===== config.mk =====
export PLATFORM = asap7
export DESIGN_NAME = phasor_bank_flat
export DESIGN_NICKNAME = d
export VERILOG_FILES = /design/src/rtl/phasor_bank_if.sv /design/src/rtl/phasor_bank.sv /design/src/flat_wrapper.sv
export SDC_FILE = /design/constraint.sdc
export NUM_CORES = 2
export LEC_CHECK = 0
export BUFFER_PORTS_ARGS = -buffer_cell BUFx4_ASAP7_75t_R
export CAP_MARGIN = 20
export CORE_MARGIN = 1
export CORE_UTILIZATION = 65
export CORNER = BC
export CTS_CLUSTER_DIAMETER = 30
export DETAILED_ROUTE_END_ITERATION = 8
export PLACE_DENSITY = 0.92
export SYNTH_ARGS = -nofsm -noshare
export SYNTH_HDL_FRONTEND = slang
export SYNTH_SLANG_ARGS = --single-unit

===== constraint.sdc =====
# times in ps, capacitances in fF
create_clock -name Clk -period 5340 [get_ports Clk]
set_input_delay 801 -clock Clk [delete_from_list [all_inputs] [get_ports Clk]]
set_output_delay 801 -clock Clk [all_outputs]
set_load 2 [all_outputs]

===== src/rtl/phasor_bank_if.sv =====
// Bus bundle for phasor_bank: sweep trigger, voice configuration, FM feed and
// the (voice, address, fraction) output stream toward the wavetable pipeline.
interface phasor_bank_if #(
  parameter int NV = 8,
  parameter int DW = 32,
  parameter int AW = 12
);
  localparam int VW = (NV > 1) ? $clog2(NV) : 1;
  localparam int IW = DW - AW;

  logic          SampleTick;
  logic          CfgWe;
  logic [VW-1:0] CfgVoice;
  logic [1:0]    CfgSel;
  logic [DW-1:0] CfgData;
  logic [VW-1:0] FmVoice;
  logic [DW-1:0] FmInput;
  logic          Busy;
  logic          OutValid;
  logic [VW-1:0] OutVoice;
  logic [AW-1:0] WavetableAddr;
  logic [IW-1:0] Interp;
  logic          OutWrap;
  logic          SweepDone;
  logic          Overrun;

  modport master (
    output SampleTick, CfgWe, CfgVoice, CfgSel, CfgData, FmInput,
    input  FmVoice, Busy, OutValid, OutVoice, WavetableAddr, Interp,
           OutWrap, SweepDone, Overrun
  );

  modport slave (
    input  SampleTick, CfgWe, CfgVoice, CfgSel, CfgData, FmInput,
    output FmVoice, Busy, OutValid, OutVoice, WavetableAddr, Interp,
           OutWrap, SweepDone, Overrun
  );
endinterface


===== src/rtl/phasor_bank.sv =====
// Time-multiplexed bank of NV phase accumulators, one voice per clock per sweep,
// with per-voice increment, offset, FM, enable and hard sync to the previous voice.
module phasor_bank #(
  parameter int NV = 8,
  parameter int DW = 32,
  parameter int AW = 12
) (
  input logic          Clk,
  input logic          Reset,
  phasor_bank_if.slave bus
);
  localparam int VW = (NV > 1) ? $clog2(NV) : 1;
  localparam int IW = DW - AW;
  localparam logic [VW-1:0] LAST_VOICE = VW'(NV - 1);
  localparam logic [VW-1:0] VOICE_ZERO = {VW{1'b0}};

  localparam logic [1:0] SEL_INC   = 2'd0;
  localparam logic [1:0] SEL_OFF   = 2'd1;
  localparam logic [1:0] SEL_PHASE = 2'd2;
  localparam logic [1:0] SEL_CTRL  = 2'd3;

  typedef enum logic [0:0] {
    ST_IDLE = 1'b0,
    ST_RUN  = 1'b1
  } state_t;

  state_t        state_r;
  state_t        state_nx_s;
  logic [VW-1:0] vcnt_r;
  logic [VW-1:0] vcnt_nx_s;

  logic [DW-1:0] inc_r   [NV];
  logic [DW-1:0] off_r   [NV];
  logic [DW-1:0] phase_r [NV];
  logic [NV-1:0] en_r;
  logic [NV-1:0] sync_en_r;

  logic          prev_wrap_r;
  logic          busy_r;
  logic          overrun_r;

  logic          out_valid_r;
  logic [VW-1:0] out_voice_r;
  logic [AW-1:0] addr_r;
  logic [IW-1:0] interp_r;
  logic          out_wrap_r;
  logic          sweep_done_r;

  logic          run_s;
  logic          start_s;
  logic          last_s;
  logic          cfg_hit_s;
  logic [DW-1:0] cur_inc_s;
  logic [DW-1:0] cur_off_s;
  logic [DW-1:0] cur_phase_s;
  logic          cur_en_s;
  logic          cur_sync_s;
  logic [DW-1:0] freq_s;
  logic [DW:0]   sum_s;
  logic          wrap_s;
  logic          sync_hit_s;
  logic [DW-1:0] addr_s;
  logic [DW-1:0] next_phase_s;

  assign run_s     = (state_r == ST_RUN);
  assign start_s   = (state_r == ST_IDLE) && bus.SampleTick;
  assign last_s    = (vcnt_r == LAST_VOICE);
  assign cfg_hit_s = bus.CfgWe && (bus.CfgVoice <= LAST_VOICE);

  // FSM state register
  always_ff @(posedge Clk or posedge Reset) begin
    if (Reset) begin
      state_r <= ST_IDLE;
      vcnt_r  <= VOICE_ZERO;
    end else begin
      state_r <= state_nx_s;
      vcnt_r  <= vcnt_nx_s;
    end
  end

  // FSM next-state: one voice per RUN cycle, back to IDLE after the last voice
  always_comb begin
    state_nx_s = state_r;
    vcnt_nx_s  = vcnt_r;
    case (state_r)
      ST_IDLE: begin
        if (bus.SampleTick) begin
          state_nx_s = ST_RUN;
          vcnt_nx_s  = VOICE_ZERO;
        end else begin
          state_nx_s = ST_IDLE;
        end
      end
      ST_RUN: begin
        if (last_s) begin
          state_nx_s = ST_IDLE;
          vcnt_nx_s  = VOICE_ZERO;
        end else begin
          vcnt_nx_s  = vcnt_r + {{(VW-1){1'b0}}, 1'b1};
        end
      end
      default: begin
        state_nx_s = ST_IDLE;
        vcnt_nx_s  = VOICE_ZERO;
      end
    endcase
  end

  // Datapath for the voice selected by vcnt; reads the pre-write register values
  always_comb begin
    cur_inc_s   = inc_r[vcnt_r];
    cur_off_s   = off_r[vcnt_r];
    cur_phase_s = phase_r[vcnt_r];
    cur_en_s    = en_r[vcnt_r];
    cur_sync_s  = sync_en_r[vcnt_r];
    freq_s      = cur_inc_s + bus.FmInput;
    sum_s       = {1'b0, cur_phase_s} + {1'b0, freq_s};
    wrap_s      = sum_s[DW] & cur_en_s;
    addr_s      = cur_phase_s + cur_off_s;
    // voice 0 has no predecessor, so its sync enable is ignored
    sync_hit_s  = cur_sync_s && prev_wrap_r && (vcnt_r != VOICE_ZERO);
    if (!cur_en_s) begin
      next_phase_s = cur_phase_s;
    end else if (sync_hit_s) begin
      next_phase_s = {DW{1'b0}};
    end else begin
      next_phase_s = sum_s[DW-1:0];
    end
  end

  // Per-voice registers: accumulator update, then config write (phase load wins)
  always_ff @(posedge Clk or posedge Reset) begin
    if (Reset) begin
      for (int v = 0; v < NV; v++) begin
        inc_r[v]   <= {DW{1'b0}};
        off_r[v]   <= {DW{1'b0}};
        phase_r[v] <= {DW{1'b0}};
      end
      en_r      <= {NV{1'b0}};
      sync_en_r <= {NV{1'b0}};
    end else begin
      if (run_s) begin
        phase_r[vcnt_r] <= next_phase_s;
      end
      if (cfg_hit_s) begin
        case (bus.CfgSel)
          SEL_INC:   inc_r[bus.CfgVoice]   <= bus.CfgData;
          SEL_OFF:   off_r[bus.CfgVoice]   <= bus.CfgData;
          SEL_PHASE: phase_r[bus.CfgVoice] <= bus.CfgData;
          SEL_CTRL: begin
            en_r[bus.CfgVoice]      <= bus.CfgData[0];
            sync_en_r[bus.CfgVoice] <= bus.CfgData[1];
          end
          default: begin
          end
        endcase
      end
    end
  end

  // Wrap of the previously processed voice, cleared when a sweep starts
  always_ff @(posedge Clk or posedge Reset) begin
    if (Reset) begin
      prev_wrap_r <= 1'b0;
    end else if (start_s) begin
      prev_wrap_r <= 1'b0;
    end else if (run_s) begin
      prev_wrap_r <= wrap_s;
    end else begin
      prev_wrap_r <= prev_wrap_r;
    end
  end

  // Busy mirrors the next FSM state; Overrun is sticky until Reset
  always_ff @(posedge Clk or posedge Reset) begin
    if (Reset) begin
      busy_r    <= 1'b0;
      overrun_r <= 1'b0;
    end else begin
      busy_r <= (state_nx_s == ST_RUN);
      if (bus.SampleTick && run_s) begin
        overrun_r <= 1'b1;
      end else begin
        overrun_r <= overrun_r;
      end
    end
  end

  // Output word registers; data fields hold while no word is emitted
  always_ff @(posedge Clk or posedge Reset) begin
    if (Reset) begin
      out_valid_r  <= 1'b0;
      out_voice_r  <= VOICE_ZERO;
      addr_r       <= {AW{1'b0}};
      interp_r     <= {IW{1'b0}};
      out_wrap_r   <= 1'b0;
      sweep_done_r <= 1'b0;
    end else if (run_s) begin
      out_valid_r  <= 1'b1;
      out_voice_r  <= vcnt_r;
      addr_r       <= addr_s[DW-1:IW];
      interp_r     <= addr_s[IW-1:0];
      out_wrap_r   <= wrap_s;
      sweep_done_r <= last_s;
    end else begin
      out_valid_r  <= 1'b0;
      sweep_done_r <= 1'b0;
    end
  end

  assign bus.FmVoice       = vcnt_r;
  assign bus.Busy          = busy_r;
  assign bus.OutValid      = out_valid_r;
  assign bus.OutVoice      = out_voice_r;
  assign bus.WavetableAddr = addr_r;
  assign bus.Interp        = interp_r;
  assign bus.OutWrap       = out_wrap_r;
  assign bus.SweepDone     = sweep_done_r;
  assign bus.Overrun       = overrun_r;

endmodule


===== src/flat_wrapper.sv =====
// flat-port wrapper written by rule: the top's interface ports become plain ports
module phasor_bank_flat 
#(
  parameter int NV = 8,
  parameter int DW = 32,
  parameter int AW = 12
)
  (Clk, Reset, bus_SampleTick, bus_CfgWe, bus_CfgVoice, bus_CfgSel, bus_CfgData, bus_FmInput, bus_FmVoice, bus_Busy, bus_OutValid, bus_OutVoice, bus_WavetableAddr, bus_Interp, bus_OutWrap, bus_SweepDone, bus_Overrun);
  phasor_bank_if #(.NV(NV), .DW(DW), .AW(AW)) bus_i ();
  input logic Clk;
  input logic Reset;
  input wire logic [$bits(bus_i.SampleTick)-1:0] bus_SampleTick;
  input wire logic [$bits(bus_i.CfgWe)-1:0] bus_CfgWe;
  input wire logic [$bits(bus_i.CfgVoice)-1:0] bus_CfgVoice;
  input wire logic [$bits(bus_i.CfgSel)-1:0] bus_CfgSel;
  input wire logic [$bits(bus_i.CfgData)-1:0] bus_CfgData;
  input wire logic [$bits(bus_i.FmInput)-1:0] bus_FmInput;
  output wire logic [$bits(bus_i.FmVoice)-1:0] bus_FmVoice;
  output wire logic [$bits(bus_i.Busy)-1:0] bus_Busy;
  output wire logic [$bits(bus_i.OutValid)-1:0] bus_OutValid;
  output wire logic [$bits(bus_i.OutVoice)-1:0] bus_OutVoice;
  output wire logic [$bits(bus_i.WavetableAddr)-1:0] bus_WavetableAddr;
  output wire logic [$bits(bus_i.Interp)-1:0] bus_Interp;
  output wire logic [$bits(bus_i.OutWrap)-1:0] bus_OutWrap;
  output wire logic [$bits(bus_i.SweepDone)-1:0] bus_SweepDone;
  output wire logic [$bits(bus_i.Overrun)-1:0] bus_Overrun;
  assign bus_i.SampleTick = bus_SampleTick;
  assign bus_i.CfgWe = bus_CfgWe;
  assign bus_i.CfgVoice = bus_CfgVoice;
  assign bus_i.CfgSel = bus_CfgSel;
  assign bus_i.CfgData = bus_CfgData;
  assign bus_i.FmInput = bus_FmInput;
  assign bus_FmVoice = bus_i.FmVoice;
  assign bus_Busy = bus_i.Busy;
  assign bus_OutValid = bus_i.OutValid;
  assign bus_OutVoice = bus_i.OutVoice;
  assign bus_WavetableAddr = bus_i.WavetableAddr;
  assign bus_Interp = bus_i.Interp;
  assign bus_OutWrap = bus_i.OutWrap;
  assign bus_SweepDone = bus_i.SweepDone;
  assign bus_Overrun = bus_i.Overrun;
  phasor_bank #(.NV(NV), .DW(DW), .AW(AW)) u_core (.Clk(Clk), .Reset(Reset), .bus(bus_i));
endmodule

* After elaboration in Yosys (flattened, before gate mapping)
Index checks and enable logic that the tools add are counted.
Storage, ports and cells: output and inout bits 43, input bits 73, register bits 828
Cells by class: mux-type cells 40, add/subtract/negate cells 4, reduce and logical (&&, ||, !) cells 13, equal/unequal tests 5, order comparisons 7, bitwise gates (word level) 4
Operators with widths (number):
- 256-bit bitwise mux | 4
- 256-bit 2-to-1 mux | 3
- 32-bit 2-to-1 mux | 10
- 32-bit binary-select mux with 3-bit select | 3
- 32-bit demux with 3-bit select | 2
- 32-bit adder | 2
- 32-bit by 32-bit adder with 33-bit output | 1
- 8-bit bitwise mux | 2
- 1-bit 2-to-1 mux | 9
- 4-bit greater-or-equal comparator, second input constant | 2
- 3-bit by 4-bit < comparator with 1-bit output, second input constant | 2
- 4-bit by 1-bit < comparator with 1-bit output, second input constant | 2
- 3-bit NOT with 4-bit output | 2
- 1-bit logical AND | 7
- 1-bit binary-select mux with 3-bit select | 2
- 3-bit 2-to-1 mux | 2
- 3-bit case mux with 2 select lines | 1
- 2-bit AND reduction | 3
- 2-bit == test, second input constant | 2
- 3-bit by 1-bit adder with 3-bit output, second input constant | 1
- 1-bit demux with 3-bit select | 1
- 3-bit == test, second input constant | 1
- 3-bit by 1-bit greater-or-equal comparator with 1-bit output, second input constant | 1
- 3-bit nonzero test | 1
- 7 further kinds | 7

* Depth between registers and ports, before layout
depth after elaboration 13, depth in mapped cells 36, depth with buffers taken out 26

* Worst setup path before layout
Ideal clock, no wire load.
path kind input-to-reg, start input port bus_FmInput[0], end register u_core.phase_r[127] (netlist bit), buffers on the path 0, data arrival time 1290.4 ps, path slack 4034.8 ps, cell stages on the path 24, library setup time 14.8 ps, cell sequence INVx1 OR3x1 FAx1 XNOR2x2 OR3x1 AND2x2 FAx1 INVx1 OA31x2 OA31x2 MAJx2 AO221x1 AND2x2 AO221x1 AO21x1 AO21x1 AOI21x1 MAJx2 MAJx2 FAx1 AND3x1 AO21x1 OA211x2 AO21x1
On the way: word-level cells in the longest chain between the ends 9
Ends and longest elaborated chain:
- start, declared | RTL line flat_wrapper.sv:17 | input wire logic [$bits(bus_i.FmInput)-1:0] bus_FmInput;
- 32-bit adder (*) | RTL line phasor_bank.sv:116 | freq_s = cur_inc_s + bus.FmInput;
- 32-bit by 32-bit adder with 33-bit output (*) | RTL line phasor_bank.sv:117 | sum_s = {1'b0, cur_phase_s} + {1'b0, freq_s};
- 32-bit 2-to-1 mux (*) | RTL line phasor_bank.sv:124 | end else if (sync_hit_s) begin
- 32-bit 2-to-1 mux (*) | RTL line phasor_bank.sv:122 | if (!cur_en_s) begin
- 256-bit bitwise mux (*) | RTL line phasor_bank.sv:143 | phase_r[vcnt_r] <= next_phase_s;
- 256-bit 2-to-1 mux (*) | RTL line phasor_bank.sv:142 | if (run_s) begin
- 256-bit bitwise mux | RTL line phasor_bank.sv:149 | SEL_PHASE: phase_r[bus.CfgVoice] <= bus.CfgData;
- 256-bit 2-to-1 mux | RTL line phasor_bank.sv:146 | case (bus.CfgSel)
- 256-bit 2-to-1 mux (*) | RTL line phasor_bank.sv:145 | if (cfg_hit_s) begin
- end signal, assigned by index | RTL line phasor_bank.sv:137 | phase_r[v] <= {DW{1'b0}};
- end signal, assigned by index | RTL line phasor_bank.sv:143
- end signal, assigned by index | RTL line phasor_bank.sv:149
- end, declared | RTL line phasor_bank.sv:34 | logic [DW-1:0] phase_r [NV];
Every way passes the cells marked *; elsewhere a longest branch is shown, timed or not. A chain may end at the register's enable or synchronous reset.

* Final worst setup path
start input port bus_FmInput[0], end register u_core.phase_r[191] (netlist bit)
Same word-level chain as after synthesis.

==> impl_metrics.yaml <==
floorplan:
  ios: 116
  rows: 125
  dieArea_um2: 1290
  fp.dieH_um: 36.0
  start_util: 0.656
  core_um2: 1140
  die_x_um: 36.0
synthesis:
  syn_area_per_cell_um2: 0.140
  synth-async-reset-ratio: 1.00
  synth_area_leaders: "DFFASRHQNx1 42%, OA21x2 10%, NAND2x1 9.3%"
  synth_cell_type_count: 57
  yosys.area.top_type: "DFFASRHQNx1"
  synth_comb_area_leader: "compound AO/OA/AOI/OAI gates"
  ys.flop_type: "DFFASRHQNx1"
  ys_seq_area_frac: 0.418
  synth-xor-area-share: 0.0279
  syn_area_um2: 751
  yosysTopAreaCellShare: 0.418
  synthAdderAreaFrac: 0.0135
  ys_warn_count: 1
  ys_seq_elements: 827
  synth-simple-area-share: 0.187
  synthCells: 5344
  synth_compound_area_frac: 0.290
cts:
  cts_buffers: 44
  cts_tree: "done"
  clock_path_buffers: 3
  holdBufCountCts: 0
  postCtsSetupRepairBufs: 0
  clk_pin_slew_ps: 15
  clock-sinks: 827
  htreeDepth: 2
  insertion_delay_ps: 85
  cts.root.buffer_cell: "BUFx8"
  postCtsResizedCells: 0
placed_design:
  dp_cells: 6205
  place_area_um2: 780
  port_buffers: 115
  routabilityCongestion: 0.637
  place.detailed.hpwl_mm: 12.2
job:
  maxCapViolCount: 0
worst_hold_path:
  worstHoldPathType: "reg -> reg"
  min_from: "u_core.inc_r[25]"
routing:
  wire_per_inst_um: 3.06
  wl_mm: 19.2
  antenna_left: 0
  drc: 0
  drtPass1Iterations: 7
  via_count: 56300
  drt_iter0_markers: 1978
  vias_per_cell: 8.95
critical_path:
  worst-setup-path-type: "in -> reg"
  crit_arrival_ps: 1358
  crit_start: "bus_FmInput[0]"
  crit_path_end_kind: "register"
  critical_path.max_fanout: 8
  worst_setup_path_start_kind: "input port"
  r2r-start: "u_core.bus.FmVoice[1]"
  critical_path_required_ps: 5403
cells_and_area:
  instances_no_fill: 6290
  layout-drive-gt1-share: 0.341
  nets: 6021
  antennaDiodeCount: 0
  syn_to_final_growth_pct: 6.58
  post-route-cell-area_um2: 800
  post-route-util: 0.699
pwr:
  vdd.ir_drop.worst_mv: 1.65
  power_mw: 1.94
  pwr_density_cell_nw_per_um2: 2430
  leakage_nw: 424
timing:
  hold_viol_final: 0
  max_freq_mhz: 772
  maxSlewViolCount: 0
  rsz0062_at_grt: "false"
  min_period_ps: 1295
  worstMarginPinSlew_ps: 252
  final-setup-viol-count: 0
  skew_ps: 12.6
  fin_crit_sh: 0.242
  fin_tns_setup_ps: 0
  max-slew-margin-rel: 0.212
global_routing:
  grt_pass1_wl_mm: 28.5
  grt_pass1_vias: 49400
  track_usage: 0.173
  grt_max_degree: 131
  grt_overflow_total: 0
run_status:
  status: "finished clean"
-- registers in the layout (all words and copies together), names as in the netlist, 3 cells and up --
signal,count
u_core.sync_en_r,7
u_core.inc_r,256
u_core.off_r,256
u_core.en_r,8
u_core.bus.Interp,20
u_core.bus.WavetableAddr,12
u_core.phase_r,256
u_core.bus.FmVoice,3
u_core.bus.OutVoice,3
-- cell usage in the layout, fill, tap and decap left out, types with 38 or more instances in the layout --
| master | Yosys | routed |
|---|---|---|
| DFFASRHQNx1 | 827 | 827 |
| TIEHIx1 | 1 | 827 |
| NAND2x1 | 798 | 787 |
| OA21x2 | 733 | 733 |
| AO21x1 | 567 | 567 |
| AND2x2 | 306 | 306 |
| OA211x2 | 303 | 303 |
| INVx1 | 301 | 299 |
| AND3x1 | 139 | 139 |
| BUFx4 | 0 | 115 |
| AOI21x1 | 91 | 91 |
| OR3x1 | 85 | 85 |
| NOR2x1 | 75 | 75 |
| OR2x2 | 69 | 69 |
| MAJx2 | 68 | 68 |
| XOR2x2 | 64 | 64 |
| OA22x2 | 63 | 63 |
| XNOR2x2 | 60 | 60 |
| BUFx3 | 14 | 46 |
| BUFx16f | 0 | 44 |
| OAI21x1 | 38 | 38 |
-- final cells by class --
| type | instances | area, µm² |
|---|---|---|
| clock inverters | 22 | 2.87 |
| fillers | 5268 | 344 |
| inverters | 303 | 13.4 |
| repair buffers | 177 | 18.8 |
| multi-input cells | 3762 | 390 |
| flip-flops and latches | 827 | 313 |
| tie cells | 827 | 36.2 |
| well taps | 313 | 9.13 |
| clock buffers | 59 | 16.2 |
-- metal layers --
layer / GRT usage / routed length [µm] / vias to the layer above
M2: 0.395 / 5030 / 30400
M3: 0.361 / 9550 / 6540
M6: 0 / 25 / 2
M7: 0 / 3 / -
M4: 0.0568 / 3860 / 601
M1: - / - / 18800
M5: 0.0393 / 745 / 24
-- kinds of logic after synthesis --
| kind of cell | after synthesis |
|---|---|
| other | 1 |
| and+or+nand+nor | 1561 |
| DFF | 827 |
| adders and majority gates | 74 |
| buffers and inverters | 754 |
| xor gates and xnor gates | 130 |
| AOI/OAI and AO/OA | 1997 |
-- power by group --
group	total [mW]	internal [mW]	switching, mW
sequential	0.392	0.342	0.0502
combinational	1.38	0.682	0.694
clock	0.176	0.0886	0.0876
total	1.94	1.11	0.832
-- path summary, 6_finish.rpt --
path	endpoint	slack, ps	cells after the start
min in group asynchronous	u_core.bus.Overrun	728	2
min	u_core.inc_r[25]	39	1
max	u_core.phase_r[191]	4045	23
max in group asynchronous	u_core.off_r[24]	4244	5
max reg2reg	u_core.phase_r[191]	4487	25
min reg2reg	u_core.inc_r[25]	39	1
-- stage by stage --
step	worst slack (ps)	hold WS, ps
after floorplan	2940	37.4
after detailed placement	3975	39.1
after CTS	4059	39.2
after global routing	4030	40.7
final	4045	39.3
after global placement	3977	39.0
-- critical path, stage by stage --
cell	delay, ps
BUFx4	16
INVx1	10
OR3x1	26
FAx1	27
AO31x2	27
AO31x2	20
AND4x2	33
OA211x2	31
OR2x2	21
XOR2x1	23
XOR2x1	28
AND4x1	25
AO221x1	30
AO21x1	25
AO21x1	23
AOI21x1	18
MAJx2	24
MAJx2	23
FAx1	27
AND3x1	23
AO21x1	27
OA211x2	27
AO21x1	13
-- Yosys cell counts, drive strengths merged, types with 37 or more instances --
master and instances:
NOR2 75, OA22 63, OA211 303, OA222 37
OA21 733, DFFASRHQN 827, OR3 85, XNOR2 62
MAJ 68, NAND2 798, XOR2 68, AND2 307
AO21 568, OR2 69, INV 303, BUF 451
OAI21 38, AND3 142, AOI21 91
Note: power is estimated with default switching activity, not from simulation.
